This design was run with modified .lib files in place of the original ASAP7 PDK's. Gate delays, capacitances and power were changed (see the excerpt below), so these are not the results of the original ASAP7. The PDK's .lef, .gds and wire RC files are unchanged.

File: config.mk
export PLATFORM = asap7
export DESIGN_NAME = sum4b_bcd_seq
export DESIGN_NICKNAME = d
export VERILOG_FILES = /design/src/rtl/sum4b_bcd_seq.sv
export SDC_FILE = /design/constraint.sdc
export NUM_CORES = 1
export LEC_CHECK = 0
export ABC_CLOCK_PERIOD_IN_PS = 386
export BC_NLDM_LIB_FILES = /design/modified/asap7sc7p5t_AO_RVT_FF_nldm_211120.lib /design/modified/asap7sc7p5t_INVBUF_RVT_FF_nldm_220122.lib /design/modified/asap7sc7p5t_OA_RVT_FF_nldm_211120.lib /design/modified/asap7sc7p5t_SIMPLE_RVT_FF_nldm_211120.lib /design/modified/asap7sc7p5t_SEQ_RVT_FF_nldm_220123.lib
export CORE_AREA = 1.5 1.5 8.4 8.6
export CORNER = BC
export DETAILED_ROUTE_END_ITERATION = 8
export DIE_AREA = 0 0 9.9 10.1
export DONT_BUFFER_PORTS = 1
export GPL_TIMING_DRIVEN = 1
export SYNTH_ARGS = -nofsm -noshare
export SYNTH_HDL_FRONTEND = slang
export SYNTH_SLANG_ARGS = --single-unit
File: constraint.sdc
# times in ps, capacitances in fF
create_clock -name clk -period 386 [get_ports clk]
set_input_delay 0 -clock clk [delete_from_list [all_inputs] [get_ports clk]]
set_output_delay 0 -clock clk [all_outputs]
set_load 10 [all_outputs]
File: src/rtl/sum4b_bcd_seq.sv
// sum4b_bcd_seq
// Turns the 5-bit result of an upstream 4-bit adder ({co, zi}, 0..31) into
// two BCD digits. It uses iterative shift-add-3 (double dabble).
// A conversion starts when init is sampled high in IDLE. It takes 11 clocks
// from that edge until the new digits and the done pulse appear.
//
// Ports
//   clk       : single clock, rising edge
//   rst       : synchronous, active-high reset
//   init      : start strobe; ignored while busy
//   co        : upstream carry-out, operand bit 4
//   zi[3:0]   : upstream sum, operand bits 3:0
//   bcd_tens  : tens digit of the last completed conversion (0..3)
//   bcd_units : units digit of the last completed conversion (0..9)
//   busy      : high in every state other than IDLE
//   done      : one-cycle pulse in the cycle the digits update
//
// state | meaning
// IDLE  | waiting for init; operand captured on the accepting edge
// ADD3  | add 3 to every working digit that is >= 5
// SHIFT | shift {bcd, operand} left by one; count down the iterations
// DONE  | publish the working register to the outputs, pulse done

module sum4b_bcd_seq (
  input  logic       clk,
  input  logic       rst,
  input  logic       init,
  input  logic       co,
  input  logic [3:0] zi,
  output logic [3:0] bcd_tens,
  output logic [3:0] bcd_units,
  output logic       busy,
  output logic       done
);

  typedef enum logic [1:0] {
    IDLE  = 2'd0,
    ADD3  = 2'd1,
    SHIFT = 2'd2,
    DONE  = 2'd3
  } state_t;

  state_t     state;
  state_t     state_nxt;
  logic [4:0] shreg;
  logic [7:0] bcd;
  logic [2:0] cnt;
  logic [7:0] bcd_adj;

  // Correct each digit before it is doubled. A digit >= 5 would pass 9 after
  // the shift, so adding 3 first makes the carry land in the next digit.
  always_comb begin
    bcd_adj = bcd;
    if (bcd[3:0] >= 4'd5) bcd_adj[3:0] = bcd[3:0] + 4'd3;
    if (bcd[7:4] >= 4'd5) bcd_adj[7:4] = bcd[7:4] + 4'd3;
  end

  always_comb begin
    state_nxt = state;
    case (state)
      IDLE:    if (init) state_nxt = ADD3;
      ADD3:    state_nxt = SHIFT;
      SHIFT:   state_nxt = (cnt > 3'd1) ? ADD3 : DONE;
      DONE:    state_nxt = IDLE;
      default: state_nxt = IDLE;
    endcase
  end

  assign busy = (state != IDLE);

  always_ff @(posedge clk) begin
    if (rst) begin
      state     <= IDLE;
      shreg     <= '0;
      bcd       <= '0;
      cnt       <= '0;
      bcd_tens  <= '0;
      bcd_units <= '0;
      done      <= 1'b0;
    end else begin
      state <= state_nxt;
      done  <= 1'b0;
      case (state)
        IDLE: begin
          if (init) begin
            shreg <= {co, zi};
            bcd   <= '0;
            cnt   <= 3'd5;
          end
        end
        ADD3: begin
          bcd <= bcd_adj;
        end
        SHIFT: begin
          // The operand MSB enters the units LSB.
          {bcd, shreg} <= {bcd[6:0], shreg, 1'b0};
          cnt          <= cnt - 3'd1;
        end
        DONE: begin
          bcd_tens  <= bcd[7:4];
          bcd_units <= bcd[3:0];
          done      <= 1'b1;
        end
        default: ;
      endcase
    end
  end

endmodule

File: asap7_excerpts/config.mk
# Excerpt of asap7/config.mk
# A value set with ?= is a default, which the design's own settings replace.
export DONT_USE_CELLS          = *x1p*_ASAP7* *xp*_ASAP7*
export DONT_USE_CELLS          += SDF* ICG*
export MIN_ROUTING_LAYER       ?= M2
export MIN_CLK_ROUTING_LAYER   ?= M4
export MAX_ROUTING_LAYER       ?= M7
File: asap7_excerpts/tech.lef
# Excerpt of asap7/lef/asap7_tech_1x_201209.lef
LAYER M1
  TYPE ROUTING ;
  DIRECTION VERTICAL ;
  PITCH 0.036 ;
  WIDTH 0.018 ;
END M1
LAYER M2
  TYPE ROUTING ;
  DIRECTION HORIZONTAL ;
  WIDTH 0.018 ;
  PITCH 0.045 0.036 ;
END M2
LAYER M3
  TYPE ROUTING ;
  DIRECTION VERTICAL ;
  PITCH 0.036 ;
  WIDTH 0.018 ;
END M3
LAYER M4
  TYPE ROUTING ;
  DIRECTION HORIZONTAL ;
  PITCH 0.048 ;
  WIDTH 0.024 ;
END M4
LAYER M5
  TYPE ROUTING ;
  DIRECTION VERTICAL ;
  PITCH 0.048 ;
  WIDTH 0.024 ;
END M5
LAYER M6
  TYPE ROUTING ;
  DIRECTION HORIZONTAL ;
  PITCH 0.064 ;
  WIDTH 0.032 ;
END M6
LAYER M7
  TYPE ROUTING ;
  DIRECTION VERTICAL ;
  PITCH 0.064 ;
  WIDTH 0.032 ;
  TYPE ROUTING ;
  DIRECTION VERTICAL ;
END M7
# Excerpt of asap7/lef/asap7sc7p5t_28_R_1x_220121a.lef
SITE asap7sc7p5t
  CLASS CORE ;
  SIZE 0.054 BY 0.270 ;
END asap7sc7p5t
File: asap7_excerpts/setRC.tcl
# Excerpt of asap7/setRC.tcl
# Resistance in kohm and capacitance in fF, per um of wire. Final timing uses extracted values instead.
set_layer_rc -layer M2 -resistance 4.62311E-02 -capacitance 1.84542E-01
set_layer_rc -layer M3 -resistance 3.63251E-02 -capacitance 1.53955E-01
set_layer_rc -layer M4 -resistance 2.03083E-02 -capacitance 1.89434E-01
set_layer_rc -layer M5 -resistance 1.93005E-02 -capacitance 1.71593E-01
set_layer_rc -layer M6 -resistance 1.18619E-02 -capacitance 1.76146E-01
set_layer_rc -layer M7 -resistance 1.25311E-02 -capacitance 1.47030E-01
set_wire_rc -signal -resistance 3.23151E-02 -capacitance 1.73323E-01
set_wire_rc -clock -resistance 5.13971E-02 -capacitance 1.44549E-01
File: asap7_excerpts/modified/cells.lib
/* modified .lib: these are not the original PDK's values */
/* An excerpt, not the whole library; the values are the modified ones that the flow read. Cells:
   for some kinds of gate, the type with the most total area after synthesis of run 1. Some cells of
   the worst setup path after layout of run 1 are included. Delay tables are given for some arcs of
   that path, cut to the rows and columns near its slews and loads. Where several tables fit an
   arc's edges, the slowest sets its delay; tables that set no delay on this path are left out. The
   other tables are samples, cut to their first index points. Units and nominal conditions, the same
   in each file, are given once. Other cells, attributes and tables are omitted. */
/* /design/modified/asap7sc7p5t_AO_RVT_FF_nldm_211120.lib (modified) */
library (asap7sc7p5t_AO_RVT_FF_nldm_211120) {
  delay_model : table_lookup;
  capacitive_load_unit (1,ff);
  leakage_power_unit : "1pW";
  time_unit : "1ps";
  voltage_unit : "1V";
  input_threshold_pct_fall : 50;
  input_threshold_pct_rise : 50;
  nom_voltage : 0.77;
  output_threshold_pct_fall : 50;
  output_threshold_pct_rise : 50;
  slew_lower_threshold_pct_fall : 10;
  slew_lower_threshold_pct_rise : 10;
  slew_upper_threshold_pct_fall : 90;
  slew_upper_threshold_pct_rise : 90;
  lu_table_template (delay_template_7x7_x1) {
    variable_1 : input_net_transition;
    variable_2 : total_output_net_capacitance;
  }
  cell (AOI211x1_ASAP7_75t_R) {
    area : 0.17496;
    leakage_power () {
      value : 82.0163;
    }
    pin (Y) {
      direction : output;
      function : "(!A1 * !B * !C) + (!A2 * !B * !C)";
      timing () {
        related_pin : "B";
        timing_sense : negative_unate;
        timing_type : combinational;
        when : "(!A1 * A2 * !C)";
        cell_fall (delay_template_7x7_x1) {
          index_1 ("10, 20");
          index_2 ("0.72, 1.44, 2.88");
          values ( \
            "14.731, 17.9469, 24.1698", \
            "18.916, 22.9961, 30.0362" \
          );
        }
      }
    }
    pin (A1) {
      direction : input;
      capacitance : 0.924928;
      rise_capacitance : 0.916171;
      fall_capacitance : 0.924928;
    }
    pin (A2) {
      direction : input;
      capacitance : 1.00697;
      rise_capacitance : 0.990999;
      fall_capacitance : 1.00697;
    }
    pin (B) {
      direction : input;
      capacitance : 0.984824;
      rise_capacitance : 0.96835;
      fall_capacitance : 0.984824;
    }
    pin (C) {
      direction : input;
      capacitance : 1.07028;
      rise_capacitance : 1.07028;
      fall_capacitance : 1.06861;
    }
  }
}
/* /design/modified/asap7sc7p5t_INVBUF_RVT_FF_nldm_220122.lib (modified) */
library (asap7sc7p5t_INVBUF_RVT_FF_nldm_211120) {
  lu_table_template (delay_template_7x7_x1) {
    variable_1 : input_net_transition;
    variable_2 : total_output_net_capacitance;
  }
  cell (BUFx2_ASAP7_75t_R) {
    area : 0.0729;
    pin (Y) {
      direction : output;
      function : "A";
      timing () {
        related_pin : "A";
        timing_sense : positive_unate;
        timing_type : combinational;
        cell_fall (delay_template_7x7_x1) {
          index_1 ("40, 80");
          index_2 ("1.44, 2.88");
          values ( \
            "39.6397, 43.7055", \
            "51.094, 55.4775" \
          );
        }
      }
    }
    pin (A) {
      direction : input;
      capacitance : 0.634746;
      rise_capacitance : 0.634746;
      fall_capacitance : 0.634377;
    }
  }
  cell (BUFx3_ASAP7_75t_R) {
    area : 0.08748;
    leakage_power () {
      value : 225.704;
    }
    pin (Y) {
      direction : output;
      function : "A";
      timing () {
        related_pin : "A";
        timing_sense : positive_unate;
        timing_type : combinational;
        cell_fall (delay_template_7x7_x1) {
          index_1 ("20, 40");
          index_2 ("5.76, 11.52, 23.04");
          values ( \
            "36.6691, 44.9945, 60.7074", \
            "45.0295, 53.5188, 69.3062" \
          );
        }
      }
    }
    pin (A) {
      direction : input;
      capacitance : 0.762864;
      rise_capacitance : 0.762703;
      fall_capacitance : 0.762864;
    }
  }
  cell (INVx1_ASAP7_75t_R) {
    area : 0.04374;
    leakage_power () {
      value : 53.1644;
    }
    pin (Y) {
      direction : output;
      function : "!A";
      timing () {
        related_pin : "A";
        timing_sense : negative_unate;
        timing_type : combinational;
        cell_fall (delay_template_7x7_x1) {
          index_1 ("20, 40, 80");
          index_2 ("0.72, 1.44, 2.88");
          values ( \
            "10.418, 14.2243, 20.1025", \
            "13.0914, 18.2234, 26.172", \
            "16.2485, 23.135, 33.6294" \
          );
        }
      }
    }
    pin (A) {
      direction : input;
      capacitance : 0.581159;
      rise_capacitance : 0.581126;
      fall_capacitance : 0.581159;
    }
  }
}
/* /design/modified/asap7sc7p5t_OA_RVT_FF_nldm_211120.lib (modified) */
library (asap7sc7p5t_OA_RVT_FF_nldm_211120) {
  lu_table_template (delay_template_7x7_x1) {
    variable_1 : input_net_transition;
    variable_2 : total_output_net_capacitance;
  }
  power_lut_template (power_template_7x7_x1) {
    variable_1 : input_transition_time;
    variable_2 : total_output_net_capacitance;
  }
  cell (OA211x2_ASAP7_75t_R) {
    area : 0.11664;
    leakage_power () {
      value : 270.28;
    }
    pin (Y) {
      direction : output;
      function : "(A1 * B * C) + (A2 * B * C)";
      internal_power () {
        related_pin : "C";
        when : "(!A1 * A2 * B)";
        rise_power (power_template_7x7_x1) {
          index_1 ("5, 10");
          index_2 ("1.44, 2.88");
          values ( \
            "0.232196, 0.238266", \
            "0.230043, 0.235908" \
          );
        }
      }
    }
    pin (A1) {
      direction : input;
      capacitance : 0.606106;
      rise_capacitance : 0.601036;
      fall_capacitance : 0.606106;
    }
    pin (A2) {
      direction : input;
      capacitance : 0.638869;
      rise_capacitance : 0.638475;
      fall_capacitance : 0.638869;
    }
    pin (B) {
      direction : input;
      capacitance : 0.489459;
      rise_capacitance : 0.489459;
      fall_capacitance : 0.481926;
    }
    pin (C) {
      direction : input;
      capacitance : 0.500932;
      rise_capacitance : 0.500932;
      fall_capacitance : 0.491839;
    }
  }
  cell (OA222x2_ASAP7_75t_R) {
    area : 0.17496;
    pin (Y) {
      direction : output;
      function : "(A1 * B1 * C1) + (A1 * B1 * C2) + (A1 * B2 * C1) + (A1 * B2 * C2) + (A2 * B1 * C1) + (A2 * B1 * C2) + (A2 * B2 * C1) + (A2 * B2 * C2)";
      timing () {
        related_pin : "A2";
        timing_sense : positive_unate;
        timing_type : combinational;
        when : "(!A1 * !B1 * B2 * !C1 * C2)";
        cell_rise (delay_template_7x7_x1) {
          index_1 ("20, 40, 80");
          index_2 ("1.44, 2.88");
          values ( \
            "51.71, 57.2486", \
            "61.6433, 67.1796", \
            "75.8149, 81.4651" \
          );
        }
      }
    }
    pin (A1) {
      direction : input;
      capacitance : 0.73119;
      rise_capacitance : 0.730971;
      fall_capacitance : 0.73119;
    }
    pin (A2) {
      direction : input;
      capacitance : 0.682484;
      rise_capacitance : 0.673661;
      fall_capacitance : 0.682484;
    }
    pin (B1) {
      direction : input;
      capacitance : 0.681103;
      rise_capacitance : 0.681103;
      fall_capacitance : 0.673417;
    }
    pin (B2) {
      direction : input;
      capacitance : 0.63009;
      rise_capacitance : 0.628574;
      fall_capacitance : 0.63009;
    }
    pin (C1) {
      direction : input;
      capacitance : 0.685035;
      rise_capacitance : 0.685035;
      fall_capacitance : 0.677001;
    }
    pin (C2) {
      direction : input;
      capacitance : 0.647639;
      rise_capacitance : 0.646495;
      fall_capacitance : 0.647639;
    }
  }
}
/* /design/modified/asap7sc7p5t_SIMPLE_RVT_FF_nldm_211120.lib (modified) */
library (asap7sc7p5t_SIMPLE_RVT_FF_nldm_250407) {
  lu_table_template (delay_template_7x7) {
    variable_1 : input_net_transition;
    variable_2 : total_output_net_capacitance;
  }
  power_lut_template (power_template_7x7) {
    variable_1 : input_transition_time;
    variable_2 : total_output_net_capacitance;
  }
  cell (AND3x1_ASAP7_75t_R) {
    area : 0.08748;
    cell_leakage_power : 145.085;
    leakage_power () {
      value : 145.085;
    }
    pin (Y) {
      direction : output;
      function : "(A * B * C)";
      timing () {
        related_pin : "A";
        timing_sense : positive_unate;
        timing_type : combinational;
        cell_rise (delay_template_7x7) {
          index_1 ("5, 10");
          index_2 ("0.72, 1.44, 2.88");
          values ( \
            "20.2033, 23.4869, 29.0938", \
            "21.814, 25.0793, 30.6775" \
          );
        }
      }
    }
    pin (A) {
      direction : input;
      capacitance : 0.699055;
      rise_capacitance : 0.698092;
      fall_capacitance : 0.699055;
    }
    pin (B) {
      direction : input;
      capacitance : 0.655318;
      rise_capacitance : 0.655318;
      fall_capacitance : 0.643365;
    }
    pin (C) {
      direction : input;
      capacitance : 0.690596;
      rise_capacitance : 0.690596;
      fall_capacitance : 0.677821;
    }
  }
  cell (NAND2x1_ASAP7_75t_R) {
    area : 0.08748;
    cell_leakage_power : 115.376;
    leakage_power () {
      value : 115.376;
    }
    pin (Y) {
      direction : output;
      function : "(!A) + (!B)";
      timing () {
        related_pin : "A";
        timing_sense : negative_unate;
        timing_type : combinational;
        cell_rise (delay_template_7x7) {
          index_1 ("20, 40");
          index_2 ("5.76, 11.52");
          values ( \
            "32.0068, 50.4542", \
            "40.5229, 58.9706" \
          );
        }
      }
      internal_power () {
        related_pin : "B";
        rise_power (power_template_7x7) {
          index_1 ("5, 10");
          index_2 ("0.72, 1.44");
          values ( \
            "0.155395, 0.169897", \
            "0.14173, 0.154312" \
          );
        }
      }
    }
    pin (A) {
      direction : input;
      capacitance : 0.906343;
      rise_capacitance : 0.906343;
      fall_capacitance : 0.87806;
    }
    pin (B) {
      direction : input;
      capacitance : 0.907662;
      rise_capacitance : 0.90631;
      fall_capacitance : 0.907662;
    }
  }
  cell (NOR2x1_ASAP7_75t_R) {
    area : 0.08748;
    cell_leakage_power : 118.352;
    leakage_power () {
      value : 118.352;
    }
    pin (Y) {
      direction : output;
      function : "(!A * !B)";
      timing () {
        related_pin : "A";
        timing_sense : negative_unate;
        timing_type : combinational;
        cell_rise (delay_template_7x7) {
          index_1 ("5, 10, 20");
          index_2 ("0.72, 1.44");
          values ( \
            "11.3263, 14.4797", \
            "13.3608, 16.6148", \
            "15.9818, 19.8615" \
          );
        }
      }
    }
    pin (A) {
      direction : input;
      capacitance : 0.882446;
      rise_capacitance : 0.852728;
      fall_capacitance : 0.882446;
    }
    pin (B) {
      direction : input;
      capacitance : 0.894394;
      rise_capacitance : 0.894394;
      fall_capacitance : 0.892806;
    }
  }
  cell (OR3x1_ASAP7_75t_R) {
    area : 0.08748;
    cell_leakage_power : 190.754;
    leakage_power () {
      value : 190.754;
    }
    pin (Y) {
      direction : output;
      function : "(A) + (B) + (C)";
      timing () {
        related_pin : "A";
        timing_sense : positive_unate;
        timing_type : combinational;
        cell_rise (delay_template_7x7) {
          index_1 ("5, 10, 20");
          index_2 ("0.72, 1.44");
          values ( \
            "13.2808, 16.0479", \
            "15.1516, 17.9223", \
            "17.7071, 20.5176" \
          );
        }
      }
    }
    pin (A) {
      direction : input;
      capacitance : 0.568715;
      rise_capacitance : 0.568715;
      fall_capacitance : 0.567646;
    }
    pin (B) {
      direction : input;
      capacitance : 0.533473;
      rise_capacitance : 0.52327;
      fall_capacitance : 0.533473;
    }
    pin (C) {
      direction : input;
      capacitance : 0.562253;
      rise_capacitance : 0.550852;
      fall_capacitance : 0.562253;
    }
  }
  cell (XNOR2x2_ASAP7_75t_R) {
    area : 0.16038;
    cell_leakage_power : 304.099;
    leakage_power () {
      value : 304.099;
    }
    pin (Y) {
      direction : output;
      function : "(A * B) + (!A * !B)";
      timing () {
        related_pin : "A";
        timing_sense : non_unate;
        timing_type : combinational;
        cell_rise (delay_template_7x7) {
          index_1 ("5, 10");
          index_2 ("1.44, 2.88, 5.76");
          values ( \
            "42.0927, 46.6955, 54.9592", \
            "44.4381, 49.0519, 57.3073" \
          );
        }
      }
    }
    pin (A) {
      direction : input;
      capacitance : 1.10388;
      rise_capacitance : 1.09735;
      fall_capacitance : 1.10388;
    }
    pin (B) {
      direction : input;
      capacitance : 1.03463;
      rise_capacitance : 1.03463;
      fall_capacitance : 0.936581;
    }
  }
}
/* /design/modified/asap7sc7p5t_SEQ_RVT_FF_nldm_220123.lib (modified) */
library (asap7sc7p5t_SEQ_RVT_FF_nldm_220123) {
  lu_table_template (delay_template_7x7) {
    variable_1 : input_net_transition;
    variable_2 : total_output_net_capacitance;
  }
  power_lut_template (passive_power_template_7x1) {
    variable_1 : input_transition_time;
  }
  cell (DFFHQNx1_ASAP7_75t_R) {
    area : 0.2916;
    leakage_power () {
      value : 366.196;
    }
    pin (QN) {
      direction : output;
      function : "IQN";
      timing () {
        related_pin : "CLK";
        timing_sense : non_unate;
        timing_type : rising_edge;
        cell_rise (delay_template_7x7) {
          index_1 ("40, 80, 160");
          index_2 ("2.88, 5.76");
          values ( \
            "90.6853, 107.096", \
            "99.3699, 115.783", \
            "110.64, 127.07" \
          );
        }
      }
    }
    pin (CLK) {
      direction : input;
      capacitance : 0.475029;
      rise_capacitance : 0.470879;
      fall_capacitance : 0.475029;
      internal_power () {
        when : "(!D * !QN)";
        fall_power (passive_power_template_7x1) {
          index_1 ("5, 10, 20");
          values ( \
            "0.46716, 0.463389, 0.460033" \
          );
        }
      }
    }
    pin (D) {
      direction : input;
      capacitance : 0.565429;
      rise_capacitance : 0.565429;
      fall_capacitance : 0.563523;
    }
    ff (IQN,IQNN) {
      clocked_on : "CLK";
      next_state : "!D";
    }
  }
}
# results with the modified .lib
Yosys cells after proc, flatten, opt, wreduce, memory -nomap -nowiden

Index checks and enable logic that the tools add are counted.

Flip-flop bits (word level): 27
Input bits: 8

Reductions and logical operators: 7
Multiplexer cells: 12
$lt $le $gt $ge: 3
Equality and inequality tests: 6
Add/sub/neg operators: 3

Operators by type and width:

| cell                                                                             | count |
|---|---|
| 8-bit case mux with 3 select lines                                               | 1 |
| 5-bit case mux with 2 select lines                                               | 1 |
| 4-bit by 2-bit adder with 4-bit output (second input constant)                   | 2 |
| 4-bit by 3-bit >= comparator with 1-bit output (second input constant)           | 2 |
| 4-bit two-way mux                                                                | 2 |
| 8-bit two-way mux                                                                | 1 |
| 2-bit case mux with 4 select lines                                               | 1 |
| 2-bit != test (second input constant)                                            | 3 |
| 3-bit case mux with 2 select lines                                               | 1 |
| 3-bit AND reduction                                                              | 2 |
| 5-bit two-way mux                                                                | 1 |
| 2-bit == test (second input constant)                                            | 2 |
| 2-bit two-way mux                                                                | 2 |
| 2-bit nonzero test                                                               | 2 |
| 3-bit by 1-bit greater-than comparator with 1-bit output (second input constant) | 1 |
| 3-bit two-way mux                                                                | 1 |
| 3-bit nonzero test                                                               | 1 |
| 3-bit by 1-bit subtractor with 3-bit output (second input constant)              | 1 |
| 2-bit by 1-bit == test with 1-bit output (second input constant)                 | 1 |
| 2-bit logical NOT                                                                | 1 |
| 2-bit AND reduction                                                              | 1 |
| 1-bit two-way mux                                                                | 1 |

Depth between registers and ports, before layout

Gate-level depths: netlist of run 1.

Depth in word-level cells: 3
Depth in mapped cells: 5

Worst setup path after synthesis of run 1

Ideal clock, no wire load.

Kind: reg-to-reg
Start: register state[0]
End: register bcd[2]
Required time: 360.3 ps
Path slack: 81.6 ps
Arrival: 278.7 ps
Clock period less this slack: 304.4 ps
Stages on the path, launching flop included: 5
Library setup time: 25.7 ps
Path buffers: 0
Cell sequence: DFFHQNx1 INVx3 OA211x2 NOR2x1 OA31x2

Cells in the longest elaborated chain, start to end: 3
Elaborated cells between the ends (all ways): 8
Those cells by class: 4 x eq/ne; 1 x mux; 3 x reduce/logical

RTL lines:

| item                                                                 | RTL line | RTL |
|---|---|---|
| from (decl)                                                          | 43       | `state_t state;` |
| from (signal assigned)                                               | 81       | `state <= state_nxt;` |
| 2-bit by 1-bit == test with 1-bit output (tied with other cells)     | 83       | `case (state)` |
| 2-bit != test (no source line) or 3-bit nonzero test (tied branches) | --       |  |
| 3-bit AND reduction (no source line)                                 | --       |  |
| to (signal assigned)                                                 | 92       | `bcd <= bcd_adj;` |
| to (signal assigned)                                                 | 96       | `{bcd, shreg} <= {bcd[6:0], shreg, 1'b0};` |
| to (decl)                                                            | 46       | `logic [7:0] bcd;` |

Several ways; a longest one is shown, not always the timed one.
A chain may end at the register's enable or synchronous reset.

Worst setup path after layout of run 1

Start: register state[1]
End: register bcd[3]

The elaborated chain is that of the path after synthesis.

Cells and area after synthesis of run 1, for the excerpt's cell types

Instances and area:

| cell type        | count | area of all instances (µm²) |
|---|---|---|
| DFFHQNx1         | 27    | 7.873 |
| OA211x2          | 19    | 2.216 |
| NAND2x1          | 16    | 1.400 |
| INVx1            | 23    | 1.006 |
| AND3x1           | 11    | 0.962 |
| XNOR2x2          | 4     | 0.642 |
| NOR2x1           | 7     | 0.612 |
| AOI211x1         | 3     | 0.525 |
| OR3x1            | 5     | 0.437 |
| BUFx3            | 4     | 0.350 |
| OA222x2          | 2     | 0.350 |
| BUFx2            | 2     | 0.146 |
| other types (11) | 36    | 4.257 |
| all cells        | 159   | 20.776 |

Slew, load and delay along the final worst setup path of run 1

Extracted parasitics: loads include the wires, and delays are computed at the effective capacitance, not at the whole load.

Kind: reg-to-reg
Clock arrival at the launching flip-flop: 67.0 ps

Arc by arc:

| cell type | timing arc | edges        | input wire delay (ps) | input transition (ps) | load capacitance (fF) | cell delay (ps) |
|---|---|---|---|---|---|---|
| DFFHQNx1  | CLK to QN  | rise to rise | 0.0                   | 55.3                  | 4.30                  | 102.0 |
| INVx1     | A to Y     | rise to fall | 0.2                   | 62.8                  | 1.59                  | 22.0 |
| BUFx3     | A to Y     | fall to fall | 0.1                   | 28.8                  | 9.49                  | 45.2 |
| NAND2x1   | A to Y     | fall to rise | 1.0                   | 35.3                  | 7.53                  | 43.9 |
| OA222x2   | A2 to Y    | rise to rise | 0.5                   | 65.6                  | 1.05                  | 69.2 |
| AOI211x1  | B to Y     | rise to fall | 0.1                   | 19.4                  | 0.75                  | 18.8 |
| BUFx2     | A to Y     | fall to fall | 0.1                   | 47.8                  | 0.69                  | 39.7 |

Arrival: 409.8 ps
Required time: 454.9 ps
Path slack: 45.1 ps

# results with the modified .lib
==> results of run 1 <==
==> cell usage in the layout, fill, tap and decap left out, types with 5 or more instances in the layout <==
cell	n
NAND2x1	16
OR3x1	5
AND2x2	6
BUFx2	19
AND3x1	11
OA21x2	10
DFFHQNx1	27
AO21x1	5
NOR2x1	7
INVx1	23
OA211x2	19
==> worst register-to-register path: stages (launching register included) <==
cell and delay, ps:
DFFHQNx1 102, INVx1 22, BUFx3 45, NAND2x1 45, OA222x2 70, AOI211x1 19
BUFx2 40
==> state kept, by name (all words and copies together) (netlist names) <==
register and count:
done 1, bcd 8, bcd_units 4, state 2, shreg 5, bcd_tens 4
cnt 3
==> per-stage QoR <==
stage	std cells	power, W
2_1_floorplan	159	0.000140
3_3_place_gp	205	0.000144
3_5_place_dp	205	0.000145
4_1_cts	225	0.000197
5_1_grt	225	0.000204
6_report	225	0.000196
==> cell families after synthesis <==
kind of cell	count (synthesis)	synth area share
AO/OA/AOI/OAI	51	0.312
XOR/XNOR	4	0.0309
AND/OR/NAND/NOR	46	0.194
buffers and inverters	31	0.0842
flip-flops	27	0.379
==> layout make-up <==
class | count | area, um^2 | share of cell area
tap | 50 | 1.46 | 0.0624
multi-input combinational | 101 | 11.2 | 0.478
timing repair buffer | 19 | 1.43 | 0.0612
sequential | 27 | 7.87 | 0.337
clock buffer | 4 | 0.365 | 0.0156
inverter | 24 | 1.08 | 0.0462
==> path summary, 6_finish.rpt <==
| check | end | slack, ps |
|---|---|---|
| setup reg to reg | bcd[3] | 45 |
| setup / recovery | bcd[3] | 45 |
| hold / removal | shreg[0] | 4 |
| hold reg to reg | bcd[7] | 89 |
==> metal layers <==
metal  wire length [um]  global-route usage  vias up
M7                    0                   0        -
M6                    0                   0        0
M5                    6             0.00809        0
M4                   32              0.0230        7
M3                  190               0.105       44
M2                  133              0.0889      778
M1                    -                   -      582
==> where the power goes <==
| group | switching [W] | internal, W | leakage, nW |
|---|---|---|---|
| logic | 0.0000329 | 0.0000289 | 19.9 |
| registers | 0.0000104 | 0.0000755 | 10.7 |
| clock network | 0.0000310 | 0.0000175 | 0.451 |
==> impl_metrics.yaml, run 1 <==
outcome:
  status: "finished clean"
worst_setup_path:
  crit_buf_inv: 3
  worst_ep_arrival_time_ps: 410
  start_kind: "flop"
  crit_slowest_cell: "DFFHQNx1"
  reg2reg_depth: 6
  r2r-start: "state[1]"
  crit_family: "buffers and inverters"
  startpoint: "state[1]"
  required_ps: 455
  worstSetupPathType: "reg -> reg"
  cpPeakStageDelay_ps: 102
  worst-path-max-fanout: 10
  cp-end-kind: "flop"
  cp_num_cells: 6
  crit_chain: "INVx1, BUFx3, NAND2x1, OA222x2, AOI211x1, BUFx2"
synth:
  synth_top_area_frac: 0.379
  postSynthRegisterBits: 27
  synthCells: 159
  netlist.top_cell.by_area: "DFFHQNx1"
  synthesis.nets: 167
  synthArstFlopShare: 0
  ys_seq_area_frac: 0.379
  ys.flop_type: "DFFHQNx1"
  yosysMostFrequentCell: "DFFHQNx1"
  synth.avg_cell_area_um2: 0.131
  synth.distinct_cells: 23
  synthTopCellsByArea: "DFFHQNx1 38%, OA211x2 11%, NAND2x1 6.7%"
  ys_warn_count: 1
  syn-cell-area_um2: 20.8
  synth.top_cells.by_count: "27 x DFFHQNx1, 23 x INVx1, 19 x OA211x2"
place:
  dpl.hpwl_um: 266
  dpl_worst_slack_ps: 68.9
  post_dp_cell_area_um2: 21.8
  place_congestion: 0.490
  placement.io_buffers: 0
clocking:
  cts_root_buffer: "BUFx2"
  tritoncts: "built"
  ctsHtreeMaxLevel: 1
  cts.repair.resized: 0
  insertion_delay_ps: 67
  postCtsSetupBuffers: 0
  clock_sinks: 27
  hold_buffers: 16
  cts_buffers: 3
  clkSlewWorstSetupHoldPaths_ps: 55
  clk_path_buf_depth: 2
floorplanning:
  dieArea_um2: 100
  fp.dieH_um: 10.1
  boundaryPins: 18
  fp.dieW_um: 9.90
  rows: 25
  start_util: 0.449
  core_um2: 46.3
layout:
  final_area_um2: 23.4
  layout.nets: 184
  fin_util: 0.505
  layout-drive-gt1-share: 0.394
  area_growth_pct: 12.4
  antennaDiodeCount: 0
  fillers: 242
sta:
  setup_slack_ps: 45.1
  fin_tns_setup_ps: 0
  maxSlewViolCount: 0
  hold_viol_final: 0
  min_period_over_period: 0.883
  rsz0062_at_grt: "false"
  fmax_mhz: 2930
  fin_crit_ps: 341
  setup_viol: 0
  fin_worst_hold_slack_ps: 4.07
  skew_ps: 5.23
  slew-limit-headroom: 0.501
  worstMarginPinSlew_ps: 160
grt:
  grt_overflow: 0
  first_global_vias: 1432
  grt_max_degree: 24
  grt_first_pass_wirelength_um: 611
  track_usage: 0.0467
routing:
  vias: 1411
  drt_iter0_markers: 38
  drt-pass1-iter-count: 3
  wire_per_inst_um: 1.61
  drtAntennaViolNets: 0
  drc: 0
  vias_per_cell: 6.27
  wl_um: 362
hold_path:
  hp-start: "init"
  holdPathStages: 4
  hp-class: "in -> reg"
power:
  power_density_nw_per_um2: 8410
  peakVddDrop_v: 0.00258
  p_leak_nw: 31.0
flow_run:
  drv_cap: 0
(Power assumes the default switching activity.)
==> inputs of run 2 (changes only) <==
==> constraint.sdc (replaced) <==
# times in ps, capacitances in fF
create_clock -name clk -period 386 [get_ports clk]
set_input_delay 77.2 -clock clk [delete_from_list [all_inputs] [get_ports clk]]
set_output_delay 77.2 -clock clk [all_outputs]
set_load 10 [all_outputs]
# results with the modified .lib
==> run 2 against run 1 <==
Compared with the run above: die area did not move; via count fell by 4.4%; hold slack improved by 18 ps; non-clock buffer count fell by 15; count of clock-buffer cells in the layout unchanged; sequential share of layout area increased by 1.7 points; global-route usage is 0.11 points lower; maximum frequency decreased by 5.4%; largest power group unchanged; highest routed layer unchanged.
==> impl_metrics.yaml, run 2 (synthesized netlist as in run 1, its figures left out) <==
outcome:
  status: "finished clean"
layout:
  antennaDiodeCount: 0
  largest_register_ffs: 8
  final_area_um2: 22.3
  seqCellArea_um2: 7.87
  area_growth_pct: 7.16
  reg_top3: "bcd (8), shreg (5)"
  final_common_cell: "DFFHQNx1"
  fillers: 239
  stdcell_count: 210
  layout.nets: 169
  multiInputGateArea_um2: 11.2
  top_register: "bcd"
  final_cell_mix: "27 x DFFHQNx1, 23 x INVx1, 19 x OA211x2"
  layout-drive-gt1-share: 0.338
place:
  dpl.hpwl_um: 266
  place_inst: 205
  placement.io_buffers: 0
  place_congestion: 0.490
  post_dp_cell_area_um2: 21.8
clocking:
  cts_buffers: 3
  clock_sinks: 27
  postCtsSetupBuffers: 0
  tritoncts: "built"
  ctsHtreeMaxLevel: 1
  cts_root_buffer: "BUFx2"
  clkSlewWorstSetupHoldPaths_ps: 56
  hold_buffers: 1
  cts.repair.resized: 0
  clk_path_buf_depth: 2
  insertion_delay_ps: 67
power:
  power_density_nw_per_um2: 8620
  p_leak_nw: 29.9
  peakVddDrop_v: 0.00254
worst_setup_path:
  crit_slowest_cell: "DFFHQNx1"
  worst_ep_arrival_time_ps: 283
  crit_chain: "BUFx3, NAND2x1"
  r2r-start: "bcd[0]"
  rrSetupSlack_ps: 59
  cpPeakStageDelay_ps: 101
  worst-path-max-fanout: 13
  worstSetupPathType: "reg -> out"
  start_kind: "flop"
  r2r_end: "bcd[2]"
  reg2reg_depth: 4
  crit_family: "flip-flops"
  required_ps: 309
  cp-end-kind: "output pin"
  crit_buf_inv: 1
grt:
  grt_overflow: 0
  grt_max_degree: 24
  grt_first_pass_wirelength_um: 593
  track_usage: 0.0457
  first_global_vias: 1341
hold_path:
  min_to: "shreg[1]"
  hp-class: "in -> reg"
  hp-start: "rst"
  holdPathStages: 2
floorplanning:
  fp.dieH_um: 10.1
  fp.dieW_um: 9.90
  rows: 25
  dieArea_um2: 100
  boundaryPins: 18
  core_um2: 46.3
  start_util: 0.449
sta:
  rsz0062_at_grt: "false"
  worstMarginPinSlew_ps: 159
  slew-limit-headroom: 0.502
  fin_tns_setup_ps: 0
  fmax_mhz: 2770
  skew_ps: 5.40
  hold_viol_final: 0
  maxSlewViolCount: 0
  min_period_over_period: 0.934
  fin_crit_ps: 361
  setup_viol: 0
routing:
  wire_per_inst_um: 1.68
  drt_iter0_markers: 38
  drc: 0
  vias_per_cell: 6.42
  wl_um: 352
  drt-pass1-iter-count: 3
  drtAntennaViolNets: 0
  vias: 1349
flow_run:
  drv_cap: 0
==> run 2: report_power, final <==
| group | total (W) | leakage (nW) | internal [W] | switching [W] |
|---|---|---|---|---|
| combinational | 0.0000573 | 18.7 | 0.0000260 | 0.0000313 |
| clock | 0.0000486 | 0.451 | 0.0000175 | 0.0000311 |
| sequential | 0.0000859 | 10.7 | 0.0000755 | 0.0000104 |
| total | 0.000192 | 29.9 | 0.000119 | 0.0000727 |
==> run 2: how the worst max path moves through the flow <==
stage                         from           to  depth (start not counted)
after CTS                 state[0]         busy                          2
final                     state[0]         busy                          2
after global placement      bcd[2]       bcd[2]                          4
after global routing      state[0]         busy                          2
after floorplan           state[0]       bcd[2]                          4
after detailed placement  state[1]  bcd_tens[1]                          3
==> run 2: layout make-up <==
type | instances | share of cell area
multi-input cells | 101 | 0.501
flip-flops and latches | 27 | 0.354
well taps | 50 | 0.0655
inverters | 24 | 0.0485
clock buffers | 4 | 0.0164
repair buffers | 4 | 0.0151
==> run 2: worst register-to-register path, stage delays in order, from the launching register on <==
cell,delay (ps)
DFFHQNx1,106
AOI21x1,35
OA211x2,70
NOR2x1,40
OA31x2,60
==> run 2: through the flow <==
step / power (W) / hold slack [ps] / setup WS (ps) / utilization
3_5_place_dp: 0.000145 / 70.3 / 68.9 / 0.471
3_3_place_gp: 0.000144 / 70.7 / 68.0 / 0.471
6_report: 0.000192 / 22.1 / 25.5 / 0.481
2_1_floorplan: 0.000140 / 69.1 / 81.6 / -
5_1_grt: 0.000199 / 19.5 / 13.0 / 0.481
4_1_cts: 0.000193 / 23.3 / 23.4 / 0.481
==> run 2: metal layers <==
metal,up-vias,wire (um),global-route usage
M3,39,179,0.0989
M1,552,-,-
M7,-,0,0
M4,7,30,0.0230
M2,751,134,0.0896
M5,0,7,0.00894
M6,0,0,0
